$ cat src/rtl/uart_arb_pkg.sv
// Shared definitions for the UART transmit arbiter: FSM states, default
// parameter values and a small index helper.
package uart_arb_pkg;

    localparam int unsigned DEF_UART_DATA_WIDTH = 8;
    localparam int unsigned DEF_REQ_COUNT       = 3;
    localparam int unsigned DEF_HOLD_TIMEOUT    = 1_000_000;

    typedef enum logic [2:0] {
        IDLE,
        SEND,
        WAIT_BUSY,
        WAIT_DONE,
        HOLD
    } arb_state_e;

    // Next requester index in round-robin order, wrapping at n.
    function automatic int unsigned wrap_inc(input int unsigned idx, input int unsigned n);
        return (idx + 1 >= n) ? 0 : idx + 1;
    endfunction

endpackage

$ cat src/rtl/uart_tx_arbiter_rr_picker.sv
// Combinational round-robin selector: first active request at or after ptr,
// returned both one-hot and as an index.
module rr_picker #(
    parameter int unsigned C_REQ_COUNT = 3,
    parameter int unsigned C_IDX_WIDTH = 2
) (
    input  logic [C_REQ_COUNT-1:0] req,
    input  logic [C_IDX_WIDTH-1:0] ptr,
    output logic [C_REQ_COUNT-1:0] gnt,
    output logic [C_IDX_WIDTH-1:0] gnt_idx,
    output logic                   any
);

    always_comb begin
        int unsigned idx;
        idx     = 0;
        gnt     = '0;
        gnt_idx = '0;
        any     = 1'b0;
        for (int unsigned off = 0; off < C_REQ_COUNT; off++) begin
            idx = 32'(ptr) + off;
            if (idx >= C_REQ_COUNT) begin
                idx = idx - C_REQ_COUNT;
            end
            if (!any && req[idx]) begin
                any          = 1'b1;
                gnt[idx]     = 1'b1;
                gnt_idx      = C_IDX_WIDTH'(idx);
            end
        end
    end

endmodule

$ cat src/rtl/uart_tx_arbiter.sv
// Shares one UART transmitter between several requesters; a message (words up
// to and including the one flagged last) keeps the lock until done or idle timeout.
module uart_tx_arbiter
    import uart_arb_pkg::*;
#(
    parameter int unsigned C_UART_DATA_WIDTH = DEF_UART_DATA_WIDTH,
    parameter int unsigned C_REQ_COUNT       = DEF_REQ_COUNT,
    parameter int unsigned C_HOLD_TIMEOUT    = DEF_HOLD_TIMEOUT
) (
    input  logic                                     clk,
    input  logic                                     rst,
    input  logic [C_REQ_COUNT-1:0]                   reqValid,
    input  logic [C_REQ_COUNT-1:0]                   reqLast,
    input  logic [C_REQ_COUNT*C_UART_DATA_WIDTH-1:0] reqData,
    output logic [C_REQ_COUNT-1:0]                   reqAck,
    output logic [C_REQ_COUNT-1:0]                   reqErr,
    output logic [C_REQ_COUNT-1:0]                   grant,
    input  logic                                     txBusy,
    input  logic                                     txErr,
    output logic                                     txSend,
    output logic [C_UART_DATA_WIDTH-1:0]             txData
);

    localparam int unsigned W  = C_UART_DATA_WIDTH;
    localparam int unsigned N  = C_REQ_COUNT;
    localparam int unsigned IW = (N > 1) ? $clog2(N) : 1;

    arb_state_e     state_q, state_d;
    logic [N-1:0]   grant_q, grant_d;
    logic [N-1:0]   ack_q, ack_d;
    logic [IW-1:0]  owner_q, owner_d;
    logic [IW-1:0]  ptr_q, ptr_d;
    logic           last_q, last_d;
    logic           tx_send_q, tx_send_d;
    logic [W-1:0]   tx_data_q, tx_data_d;
    logic [31:0]    idle_cnt_q, idle_cnt_d;

    logic [N-1:0]   pick_gnt;
    logic [IW-1:0]  pick_idx;
    logic           pick_any;
    logic [W-1:0]   pick_data;
    logic [W-1:0]   owner_data;
    logic [IW-1:0]  owner_next;

    rr_picker #(
        .C_REQ_COUNT (N),
        .C_IDX_WIDTH (IW)
    ) u_picker (
        .req     (reqValid),
        .ptr     (ptr_q),
        .gnt     (pick_gnt),
        .gnt_idx (pick_idx),
        .any     (pick_any)
    );

    assign pick_data  = reqData[32'(pick_idx) * W +: W];
    assign owner_data = reqData[32'(owner_q) * W +: W];
    assign owner_next = IW'(wrap_inc(32'(owner_q), N));

    always_comb begin
        state_d    = state_q;
        grant_d    = grant_q;
        owner_d    = owner_q;
        ptr_d      = ptr_q;
        last_d     = last_q;
        tx_data_d  = tx_data_q;
        idle_cnt_d = idle_cnt_q;
        tx_send_d  = 1'b0;
        ack_d      = '0;

        case (state_q)
            IDLE: begin
                if (pick_any) begin
                    ack_d     = pick_gnt;
                    grant_d   = pick_gnt;
                    owner_d   = pick_idx;
                    tx_data_d = pick_data;
                    last_d    = reqLast[pick_idx];
                    tx_send_d = 1'b1;
                    state_d   = SEND;
                end
            end
            SEND: begin
                state_d = WAIT_BUSY;
            end
            WAIT_BUSY: begin
                if (txBusy) begin
                    state_d = WAIT_DONE;
                end
            end
            WAIT_DONE: begin
                if (!txBusy) begin
                    if (last_q) begin
                        state_d = IDLE;
                        grant_d = '0;
                        ptr_d   = owner_next;
                    end else begin
                        state_d    = HOLD;
                        idle_cnt_d = '0;
                    end
                end
            end
            HOLD: begin
                // Only the lock owner may continue; everyone else stalls.
                if (reqValid[owner_q]) begin
                    ack_d      = grant_q;
                    tx_data_d  = owner_data;
                    last_d     = reqLast[owner_q];
                    tx_send_d  = 1'b1;
                    idle_cnt_d = '0;
                    state_d    = SEND;
                end else if (idle_cnt_q + 32'd1 >= C_HOLD_TIMEOUT) begin
                    state_d    = IDLE;
                    grant_d    = '0;
                    ptr_d      = owner_next;
                    idle_cnt_d = '0;
                end else begin
                    idle_cnt_d = idle_cnt_q + 32'd1;
                end
            end
            default: begin
                state_d = IDLE;
            end
        endcase
    end

    always_ff @(posedge clk or posedge rst) begin
        if (rst) begin
            state_q    <= IDLE;
            grant_q    <= '0;
            ack_q      <= '0;
            owner_q    <= '0;
            ptr_q      <= '0;
            last_q     <= 1'b0;
            tx_send_q  <= 1'b0;
            tx_data_q  <= '0;
            idle_cnt_q <= '0;
        end else begin
            state_q    <= state_d;
            grant_q    <= grant_d;
            ack_q      <= ack_d;
            owner_q    <= owner_d;
            ptr_q      <= ptr_d;
            last_q     <= last_d;
            tx_send_q  <= tx_send_d;
            tx_data_q  <= tx_data_d;
            idle_cnt_q <= idle_cnt_d;
        end
    end

    assign txSend = tx_send_q;
    assign txData = tx_data_q;
    assign reqAck = ack_q;
    assign grant  = grant_q;
    assign reqErr = grant_q & {N{txErr}};

endmodule

$ cat config.mk
export PLATFORM = ihp-sg13g2
export DESIGN_NAME = uart_tx_arbiter
export DESIGN_NICKNAME = d
export VERILOG_FILES = /design/src/rtl/uart_arb_pkg.sv /design/src/rtl/uart_tx_arbiter_rr_picker.sv /design/src/rtl/uart_tx_arbiter.sv
export SDC_FILE = /design/constraint.sdc
export NUM_CORES = 1
export LEC_CHECK = 0
export BUFFER_PORTS_ARGS = -buffer_cell sg13g2_buf_1
export CAP_MARGIN = 0
export CORE_MARGIN = 22
export CORE_UTILIZATION = 32
export CTS_BUF_LIST = sg13g2_buf_4 sg13g2_buf_8 sg13g2_buf_16
export CTS_CLUSTER_DIAMETER = 100
export DETAILED_ROUTE_END_ITERATION = 10
export PLACE_DENSITY_LB_ADDON = 0.3
export SLEW_MARGIN = 20
export SYNTH_ARGS = -nofsm -noshare
export SYNTH_HDL_FRONTEND = slang
export SYNTH_SLANG_ARGS = --single-unit
$ cat constraint.sdc
create_clock -name clk -period 1.67 [get_ports clk]
set_input_delay 0.2505 -clock clk [delete_from_list [all_inputs] [get_ports clk]]
set_output_delay 0.2505 -clock clk [all_outputs]
set_load 0.005 [all_outputs]
---- Yosys cells after proc, flatten, opt, wreduce, memory -nomap -nowiden ----
Cells that the tools add are included.
word-level totals
  register bits after elaboration ......... 55
  input port bits ......................... 34
operators by class
  add/subtract/negate cells ............... 7
  magnitude comparators ................... 13
  equal/unequal tests ..................... 13
  shift operators ......................... 2
  mux-type cells .......................... 65
  bitwise gates (word level) .............. 3
  reductions and logical operators ........ 17
operator list
  kind                                                   count
  2-to-1 mux 32 bit                                      7
  >= comparator 32 x 1 -> 1 bit, second input constant   3
  < comparator 32 x 3 -> 1 bit, second input constant    3
  >= comparator 32 x 2 -> 1 bit, second input constant   2
  one-hot mux 32 bit (2 select lines)                    1
  subtractor 32 x 2 -> 32 bit, second input constant     2
  variable part select 24 x 6 -> 8 bit                   2
  2-to-1 mux 3 bit                                       15
  adder 32 x 1 -> 32 bit, second input constant          1
  >= comparator 32 x 20 -> 1 bit, second input constant  1
  2-to-1 mux 1 bit                                       16
  2-to-1 mux 2 bit                                       8
  2-to-1 mux 8 bit                                       2
  != test 2 bit, second input constant                   8
  one-hot mux 8 bit (2 select lines)                     1
  one-hot mux 3 bit (5 select lines)                     1
  binary-select mux 1 bit (select 2 bit)                 6
  one-hot mux 3 bit (3 select lines)                     1
  adder 2 x 1 -> 3 bit, second input constant            2
  demux 1 bit (select 2 bit)                             3
  equality test 3 x 2 -> 1 bit, second input constant    2
  < comparator 2 x 3 -> 1 bit, second input constant     2
  bitwise OR 3 bit                                       2
  one-hot mux 3 bit (2 select lines)                     1
  20 further kinds                                       28

---- Longest topological paths before layout ----
Gate-level depths: netlist (run 1).
  depth after elaboration ................. 15
  mapped depth ............................ 8
  gate-level depth less buffers ........... 6

---- Cells and area by module ----
A second synthesis (run 1) with hierarchy kept.
unflattened totals
  cells, all modules ...................... 284
  area total of the unflattened synthesis .. 4,729.7 µm²
by module, submodules not included
  module           instances  cells each  area an instance (µm²)
  uart_tx_arbiter  1          269         4,599.1
  rr_picker        1          15          130.6

---- Worst setup path before layout (run 1) ----
Ideal clock, no wire load.
  path type ............................... register to register
  from .................................... register idle_cnt_q[0]
  to ...................................... register grant_q[0], in the netlist grant[0]
  library setup time ...................... 0.122 ns
  data arrival time ....................... 1.339 ns
  path slack .............................. 0.209 ns
  stages on the path, launching flop included .. 8
  cell sequence ........................... dfrbpq_1 -> and3_1 -> buf_8 -> nand4_1 -> a221oi_1 -> nor3_2 -> nor4_2 -> mux2_1
between the ends
  word-level cells in the longest chain between the ends .. 4
ends and longest elaborated chain
  what                                  RTL line                source
  start, declared                       uart_tx_arbiter.sv:36   logic [31:0] idle_cnt_q, idle_cnt_d;
  start signal, assigned                uart_tx_arbiter.sv:147  idle_cnt_q <= idle_cnt_d;
  adder 32 x 1 -> 32 bit                uart_tx_arbiter.sv:112  end else if (idle_cnt_q + 32'd1 >= C_HOLD_TIMEOUT) begin
  >= comparator 32 x 20 -> 1 bit        uart_tx_arbiter.sv:112
  != test 2 bit (no source line)        --
  AND reduction 6 bit (no source line)  --
  end signal, assigned                  uart_tx_arbiter.sv:140  grant_q <= grant_d;
  end, declared                         uart_tx_arbiter.sv:29   logic [N-1:0] grant_q, grant_d;
No other way between the ends.
A chain may end at the register's enable or synchronous reset.

---- Final worst setup path (run 1) ----
Ends and elaborated chain as after synthesis.

==> results.cfg, run 1 <==
[timing]
fanout_violations = 0
maxClockFrequency_mhz = 641
setup_repair_after_global_routing_missed_its_margin = false
timing_worst_slew_pin_value_ns = 0.330
post-route-min-period_ns = 1.56
period_share_pct = 93.4
final-max-slew-violation-count = 0
fin_worst_hold_slack_ns = 0.251
final-setup-viol-count = 0
final_hold_viol_count = 0
maxSlewHeadroom_pct = 86.8
totalNegativeSetupSlack_ns = 0
fin_worst_skew_ns = 0.00469

[pwr]
switching_power_uw = 917
p_clk_share_pct = 13.2
comb_power_share_pct = 28.1
pwr_density_cell_nw_per_um2 = 624
power.share.sequential_pct = 58.7
p_int_mw = 2.48
netSwitchingFraction_pct = 27.0
power.static_leakage_nw = 598
vdd_drop_max_uv = 9040

[layout]
finish.instance_area_sq_um = 5440
layout.nets = 419
final_layout_size_suffix_gt1_share_pct = 5.93
num_antenna_cells = 0
syn_to_final_growth_pct = 13.6

[cts]
total_clock_buffers_created_by_cts = 9
clk_pin_slew_worst_paths_ns = 0.05
cts.path.max_buffers = 2
cts_num_sinks = 43
cts_tree = built
cts_root_buffer = buf_4
htreeDepth = 3
worst_skew_pair.late_latency_ns = 0.23

[synth]
netlist_top_cells_area = dfrbpq_1 (44%), mux2_1 (8.7%), o21ai_1 (7.6%)
post_synth_xor_area_fraction_pct = 0
synth-main-ff-cell = dfrbpq_1
post_synth_instance_area_sq_um = 4790
synth_compound_area_share_pct = 19.9
area_share_of_and_or_nand_nor_cells_after_synthesis_pct = 21.4
synthMuxAreaShare_pct = 8.72
yosys.area.top_type_share_pct = 44.0
synth-seq-area-share_pct = 44.0
ys_seq_elements = 43
ys_types = 30
syn-instance-count = 303
synth_comb_area_leader = simple AND/OR/NAND/NOR gates
synth_warnings = 1
synthesis.area_per_instance_sq_um = 15.8
synth.largest_area_cell = dfrbpq_1
synthesis.nets = 337

[drt]
antenna_violating_nets_post_route = 0
vias_per_cell = 6.32
routed_wire_length_per_instance_um = 25.1
route.detailed.drc = 0
vias = 2452
drt_iter0_markers = 135
dr.pass1.iters = 6
drt_wl_total_um = 9760

[critical_path]
critPathTopFamily = simple AND/OR/NAND/NOR gates
critical_path_arrival_ns = 1.67
crit_path_max_fanout = 7
critical_path.reg2reg.startpoint = idle_cnt_q[0]
critical_path.slowest_cell = dfrbpq_1
critical_path.startpoint = idle_cnt_q[0]
cell_chain_of_the_critical_path = and3_1 > buf_1 > nand4_1 > a21oi_2 > nor3_2 > nor4_2 > mux2_1
end_kind = flip-flop
kind_of_launch_point_of_the_worst_setup_path = flip-flop
critPathRequiredTime_ns = 1.78
critical_path.max_stage_delay_ns = 0.24
worst-path-buf-inv = 1
critical_path_class = reg -> reg

[floorplanning]
chipHeight_um = 166
core_region_area_sq_um = 14700
floorplan.io_pins = 52
dieWidth_um = 166
dieArea_sq_um = 27700
initial_utilization_pct = 32.5
count_of_standard_cell_rows = 32
taps = 0

[placement]
routabilityCongestion = 0.511
post_dp_cell_area_sq_um = 5270
hpwlAfterDp_um = 7670
port_buffers = 51

[flow_run]
max_cap_check_violation_count = 0

[global_routing]
grt_pass1_vias = 2507
largest_net_degree_at_the_start_of_global_routing = 9
globalRoute.totalOverflow = 0
wire_length_of_the_first_global_routing_pass_um = 15900
initial_antenna_violation_count = 0
grtUsageTotal_pct = 4.90

[worst_hold_path]
hold_class = in -> async

[outcome]
status = complete, no violations
Yosys cell counts (8+ instances only):
cell / instances
nor3_1: 10
a221oi_1: 12
nand3_1: 8
nand2_1: 23
nand4_1: 8
o21ai_1: 40
dfrbpq_1: 43
and2_1: 13
inv_1: 29
a21oi_1: 21
a21o_1: 15
mux2_1: 23
nor2_1: 8
buf_1: 9
cell usage in the layout (no fill, tap or decap), types with 12 or more instances in the layout:
| cell type | synthesis | layout |
|---|---|---|
| a21o_1 | 15 | 15 |
| a21oi_1 | 21 | 20 |
| a221oi_1 | 12 | 12 |
| and2_1 | 13 | 13 |
| buf_1 | 9 | 78 |
| dfrbpq_1 | 43 | 43 |
| inv_1 | 29 | 34 |
| mux2_1 | 23 | 23 |
| nand2_1 | 23 | 23 |
| o21ai_1 | 40 | 40 |
area by class of cell:
cell class	instances	area (sq um)
clock buffers	9	131
clock inverters	5	27.2
fillers	967	9310
inverters	29	158
multi-input cells	218	2400
flip-flops and latches	43	2110
repair buffers	84	621
metal layers:
| layer | GRT usage, % | part of all wire, % | wire length (um) | vias to the layer above |
|---|---|---|---|---|
| Metal1 | - | - | - | 1300 |
| Metal2 | 13.0 | 54 | 5300 | 1113 |
| Metal3 | 7.19 | 43 | 4220 | 39 |
| Metal4 | 0.130 | 2.4 | 235 | 0 |
| Metal5 | 0 | 0 | 0 | - |
timing repair:
item | CTS | global route
setup buffers | 0 | 1
gates resized for setup | 0 | 1
setup endpoints to repair | 0 | 8
hold buffers | 0 | 0
worst paths after layout:
| kind | cells after the start | to | slack, ns |
|---|---|---|---|
| setup / recovery | 7 | grant[0] | 0.11 |
| max in group asynchronous | 4 | state_q[0] | 0.98 |
| hold / removal | 2 | txSend | 0.25 |
| setup reg to reg | 7 | grant[0] | 0.11 |
| min in group clk | 2 | txData[7] | 0.28 |
| hold reg to reg | 2 | txData[7] | 0.28 |
through the flow:
step	std cells	setup WS, ns	power, mW	utilization [%]
global placement	373	0.138	2.97	35.7
floorplan	303	0.209	2.63	-
CTS	387	0.0583	3.44	36.8
global route	388	0.0337	3.61	36.9
finish	388	0.110	3.40	36.9
detailed placement	373	0.0897	2.98	35.7
sequential cells by signal (all words and copies together) (netlist names):
signal      count
ptr_q           2
idle_cnt_q     20
txData          8
last_q          1
state_q         3
txSend          1
reqAck          3
grant           3
owner_q         2
power groups by stage:
stage | Combinational (mW) | Clock (mW) | Sequential [mW]
finish | 0.955 | 0.449 | 1.99
CTS | 0.971 | 0.467 | 2.00
global placement | 0.957 | 0 | 2.01
floorplan | 0.667 | 0 | 1.97
global route | 1.09 | 0.505 | 2.02
detailed placement | 0.962 | 0 | 2.02
worst register-to-register path: stages (launching register included):
cell and delay, ns:
dfrbpq_1 0.24, and3_1 0.16, buf_1 0.14, nand4_1 0.22, a21oi_2 0.16, nor3_2 0.07
nor4_2 0.24, mux2_1 0.21
logic make-up after synthesis:
family          count (synthesis)
buf+inv                        42
mux                            23
simple gates                  104
flops                          43
compound gates                 91
No activity file was read; power rests on OpenSTA's default activity.
==> run 2, diff against run 1 <==
==> constraint.sdc (replaced) <==
create_clock -name clk -period 1.67 [get_ports clk]
set_input_delay 0.0835 -clock clk [delete_from_list [all_inputs] [get_ports clk]]
set_output_delay 0.0835 -clock clk [all_outputs]
set_load 0.005 [all_outputs]
==> run 2 against run 1 <==
Effect of this change: clock-buffer cell count is the same; sequential power about the same; total power is 0.56% lower; die area unchanged; cell count increased by 0.26%; sequential share of layout area about the same; routed wire length fell by 0.13%.
==> results.cfg, run 2 (synthesized netlist as in run 1, its figures left out) <==
[floorplanning]
dieArea_sq_um = 27700
floorplan.io_pins = 52
taps = 0
count_of_standard_cell_rows = 32
initial_utilization_pct = 32.5
chipHeight_um = 166
core_region_area_sq_um = 14700
dieWidth_um = 166

[critical_path]
timing.reg2reg.worst_path_depth = 8
critical_path.reg2reg.startpoint = idle_cnt_q[0]
cell_chain_of_the_critical_path = and3_1 > buf_1 > nand4_1 > a21oi_2 > or3_2 > buf_1 > o21ai_1 > a21o_1
kind_of_launch_point_of_the_worst_setup_path = flip-flop
critical_path.startpoint = idle_cnt_q[0]
end_kind = flip-flop
critical_path_arrival_ns = 1.69
critical_path.max_stage_delay_ns = 0.25
capture_instance_of_the_worst_register_to_register_path = idle_cnt_q[1]
worst-path-buf-inv = 2
critical_path_class = reg -> reg
reg2reg_setup_slack_ns = 0.1
critPathRequiredTime_ns = 1.79
crit_path_max_fanout = 8
critPathTopFamily = simple AND/OR/NAND/NOR gates
path_common_cell = buf_1
critical_path.slowest_cell = dfrbpq_1

[drt]
antenna_violating_nets_post_route = 0
drt_wl_total_um = 9740
vias_per_cell = 6.29
vias = 2448
routed_wire_length_per_instance_um = 25.0
drt_iter0_markers = 129
dr.pass1.iters = 4
route.detailed.drc = 0

[timing]
fanout_violations = 0
post-route-min-period_ns = 1.57
finalWorstSetupSlack_ns = 0.0966
final_hold_viol_count = 0
final-setup-viol-count = 0
maxSlewHeadroom_pct = 87.9
period_share_pct = 94.2
maxClockFrequency_mhz = 636
setup_repair_after_global_routing_missed_its_margin = false
fin_worst_skew_ns = 0.00702
timing_worst_slew_pin_value_ns = 0.305
totalNegativeSetupSlack_ns = 0
final-max-slew-violation-count = 0

[layout]
regMostFlops = idle_cnt_q
instances_no_fill = 389
layout.nets = 420
seq_area_sq_um = 2110
area_of_the_multi_input_gates_sq_um = 2400
num-fill-cells = 999
num_antenna_cells = 0
layout_common_cells = buf_1 (83), dfrbpq_1 (43), o21ai_1 (40)
largest_register_ffs = 20
mostFrequentLayoutCell = buf_1
finish.instance_area_sq_um = 5450
final_layout_size_suffix_gt1_share_pct = 4.88
syn_to_final_growth_pct = 13.8

[cts]
cts_num_sinks = 43
htreeDepth = 3
worst_skew_pair.late_latency_ns = 0.23
cts.hold.buffers_added = 0
cts_root_buffer = buf_4
cts.path.max_buffers = 2
clk_pin_slew_worst_paths_ns = 0.04
cts_tree = built
total_clock_buffers_created_by_cts = 9

[pwr]
vdd_drop_max_uv = 6370
power.static_leakage_nw = 592
pwr_density_cell_nw_per_um2 = 620

[global_routing]
grtUsageTotal_pct = 4.87
largest_net_degree_at_the_start_of_global_routing = 9
globalRoute.totalOverflow = 0
grt_pass1_vias = 2562
initial_antenna_violation_count = 0
wire_length_of_the_first_global_routing_pass_um = 15800

[placement]
hpwlAfterDp_um = 7780
post_dp_cell_area_sq_um = 5270
routabilityCongestion = 0.513
dp_slack_ns = 0.0405
port_buffers = 51
dp.cells = 373

[flow_run]
max_cap_check_violation_count = 0

[worst_hold_path]
hold_class = in -> async

[outcome]
status = complete, no violations
## run 2: cell count changes in the layout (fill, tap and decap cells not counted), sizes merged
| cell | change |
|---|---|
| buf | +1 |
## run 2: per-stage QoR
step	hold slack [ns]	power, mW	util (%)
after floorplan	0.210	2.63	-
after global placement	0.271	2.96	35.7
after detailed placement	0.279	2.97	35.7
after CTS	0.0642	3.42	36.8
after global routing	0.0569	3.60	36.9
final	0.0707	3.38	36.9
## run 2: power breakdown
part           switching, mW  total, mW  internal, mW
registers              0.166       1.99          1.83
clock network          0.234      0.442         0.207
logic                  0.502      0.941         0.439
total                  0.902       3.38          2.47
## run 2: how the worst max path moves through the flow
| stage | endpoint | cells after the start |
|---|---|---|
| final | idle_cnt_q[1] | 8 |
| after global routing | idle_cnt_q[1] | 8 |
| after CTS | idle_cnt_q[1] | 7 |
| after detailed placement | idle_cnt_q[1] | 7 |
| after global placement | idle_cnt_q[1] | 7 |
| after floorplan | grant[0] | 7 |
## run 2: metal layers
metal | global-route usage [%] | vias up | routed length [um]
Metal2 | 12.6 | 1104 | 5320
Metal3 | 7.50 | 46 | 4220
Metal4 | 0 | 0 | 209
Metal5 | 0 | - | 0
Metal1 | - | 1298 | -
## run 2: cell type report
class	instances	area share, %
inverters	29	2.90
multi-input cells	218	44.0
clock buffers	9	2.40
clock inverters	5	0.500
repair buffers	85	11.5
flip-flops and latches	43	38.7
## run 2: timing repair
item	CTS	global route
setup buffers	0	2
gates resized for setup	0	1
endpoints found under the setup margin	0	18
==> run 3, diff against run 2 <==
Clock period 1.67 ns to 1.8 ns, I/O delays scaled along.
==> run 3 against run 2 <==
Effect of this change: fmax down 4.2%; cell area down 1.3%; sequential share of layout area up 0.52 points; register-to-register slack better by 0.06 ns; setup slack better by 0.060 ns; sequential power down 7%; core utilization down 0.49 points; critical path type unchanged; critical endpoint is now grant[0]; largest cell class unchanged.
==> results.cfg, run 3 (synthesized netlist as in run 1, its figures left out) <==
[floorplanning]
count_of_standard_cell_rows = 32
initial_utilization_pct = 32.5
floorplan.io_pins = 52
dieArea_sq_um = 27700
core_region_area_sq_um = 14700
taps = 0
chipHeight_um = 166
dieWidth_um = 166

[layout]
num-fill-cells = 967
instances_no_fill = 380
area_of_the_multi_input_gates_sq_um = 2390
share_of_the_core_filled_with_cells_pct = 36.4
num_antenna_cells = 0
layout.nets = 411
final_layout_size_suffix_gt1_share_pct = 5.26
layout_common_cells = buf_1 (72), dfrbpq_1 (43), o21ai_1 (40)
largest_register_ffs = 20
seq_area_sq_um = 2110
finish.instance_area_sq_um = 5370
mostFrequentLayoutCell = buf_1
syn_to_final_growth_pct = 12.2
regMostFlops = idle_cnt_q

[cts]
htreeDepth = 3
cts_tree = built
cts.path.max_buffers = 2
worst_skew_pair.late_latency_ns = 0.23
total_clock_buffers_created_by_cts = 9
cts_num_sinks = 43
clk_pin_slew_worst_paths_ns = 0.05
cts.hold.buffers_added = 0
cts_root_buffer = buf_4
cts_resized = 0

[timing]
maxSlewHeadroom_pct = 86.3
final-setup-viol-count = 0
final_hold_viol_count = 0
totalNegativeSetupSlack_ns = 0
post-route-min-period_ns = 1.64
period_share_pct = 91.3
finalWorstSetupSlack_ns = 0.157
fin_worst_skew_ns = 0.00765
setup_repair_after_global_routing_missed_its_margin = false
final-max-slew-violation-count = 0
fanout_violations = 0
maxClockFrequency_mhz = 609
timing_worst_slew_pin_value_ns = 0.345
fin_worst_hold_slack_ns = 0.134

[global_routing]
initial_antenna_violation_count = 0
globalRoute.totalOverflow = 0
largest_net_degree_at_the_start_of_global_routing = 9
wire_length_of_the_first_global_routing_pass_um = 15500
grt_pass1_vias = 2518
grtUsageTotal_pct = 4.73

[critical_path]
end_kind = flip-flop
kind_of_launch_point_of_the_worst_setup_path = flip-flop
critical_path.slowest_cell = nor4_2
critical_path_class = reg -> reg
critical_path.startpoint = idle_cnt_q[0]
critPathRequiredTime_ns = 1.91
critical_path.reg2reg.startpoint = idle_cnt_q[0]
crit_path_max_fanout = 7
critical_path_arrival_ns = 1.75
critical_path.max_stage_delay_ns = 0.26
cell_chain_of_the_critical_path = and3_1 > nand4_1 > a221oi_1 > buf_2 > nor3_2 > nor4_2 > mux2_1

[pwr]
power.static_leakage_nw = 603
pwr_density_cell_nw_per_um2 = 582
vdd_drop_max_uv = 8560
report.power.total_mw = 3.13

[worst_hold_path]
hold_class = in -> reg
hold_start = reqData[21]

[drt]
dr.pass1.iters = 4
route.detailed.drc = 0
antenna_violating_nets_post_route = 0
drt_wl_total_um = 9460
vias = 2371
vias_per_cell = 6.24
routed_wire_length_per_instance_um = 24.9
drt_iter0_markers = 146

[flow_run]
max_cap_check_violation_count = 0

[placement]
routabilityCongestion = 0.512
dp_slack_ns = 0.124
hpwlAfterDp_um = 7500
post_dp_cell_area_sq_um = 5210
port_buffers = 51
dp.cells = 365

[outcome]
status = complete, no violations
==> run 3: changes by cell type in the layout (fill, tap and decap cells not counted) <==
| cell | previous run | this run |
|---|---|---|
| buf_4 | 10 | 9 |
| a21oi_2 | 1 | 0 |
| buf_1 | 83 | 72 |
| buf_2 | 1 | 4 |
| a21oi_1 | 20 | 21 |
==> run 3: per-layer routing <==
layer	GRT usage [%]	vias up	wire length [um]
Metal1	-	1279	-
Metal4	0	0	115
Metal5	0	-	0
Metal3	7.21	26	4080
Metal2	12.3	1066	5260
==> run 3: worst max-delay path, delay by kind of cell (launching register included) <==
kind / cells / cell delay [ns]
and+or+nand+nor: 4 / 0.75
DFF: 1 / 0.25
muxes: 1 / 0.21
AOI/OAI and AO/OA: 1 / 0.19
buffers and inverters: 1 / 0.13
==> run 3: timing repair <==
action / 4_1_cts / 5_1_grt
setup buffers: 0 / 1
endpoints found under the setup margin: 0 / 5
hold endpoints to repair: 0 / 0
==> run 3: path summary, 6_finish.rpt <==
path | endpoint | slack, ns | cells past startpoint
hold reg to reg | txData[7] | 0.28 | 2
setup / recovery | grant[0] | 0.16 | 7
hold / removal | txData[5] | 0.13 | 5
setup reg to reg | grant[0] | 0.16 | 7
max in group asynchronous | reqAck[2] | 1.17 | 4
min in group asynchronous | owner_q[0] | 0.19 | 2
==> run 3: cell type report <==
type | count | share of cell area (%)
multi-input cells | 218 | 44.5
flip-flops and latches | 43 | 39.2
repair buffers | 76 | 10.4
inverters | 29 | 2.94
clock buffers | 9 | 2.43
clock inverters | 5 | 0.507
==> run 3: where the power goes <==
group / internal (mW) / switching, mW / total [mW]
Combinational: 0.401 / 0.466 / 0.868
Sequential: 1.70 / 0.151 / 1.85
Clock: 0.192 / 0.219 / 0.412
Total: 2.29 / 0.836 / 3.13
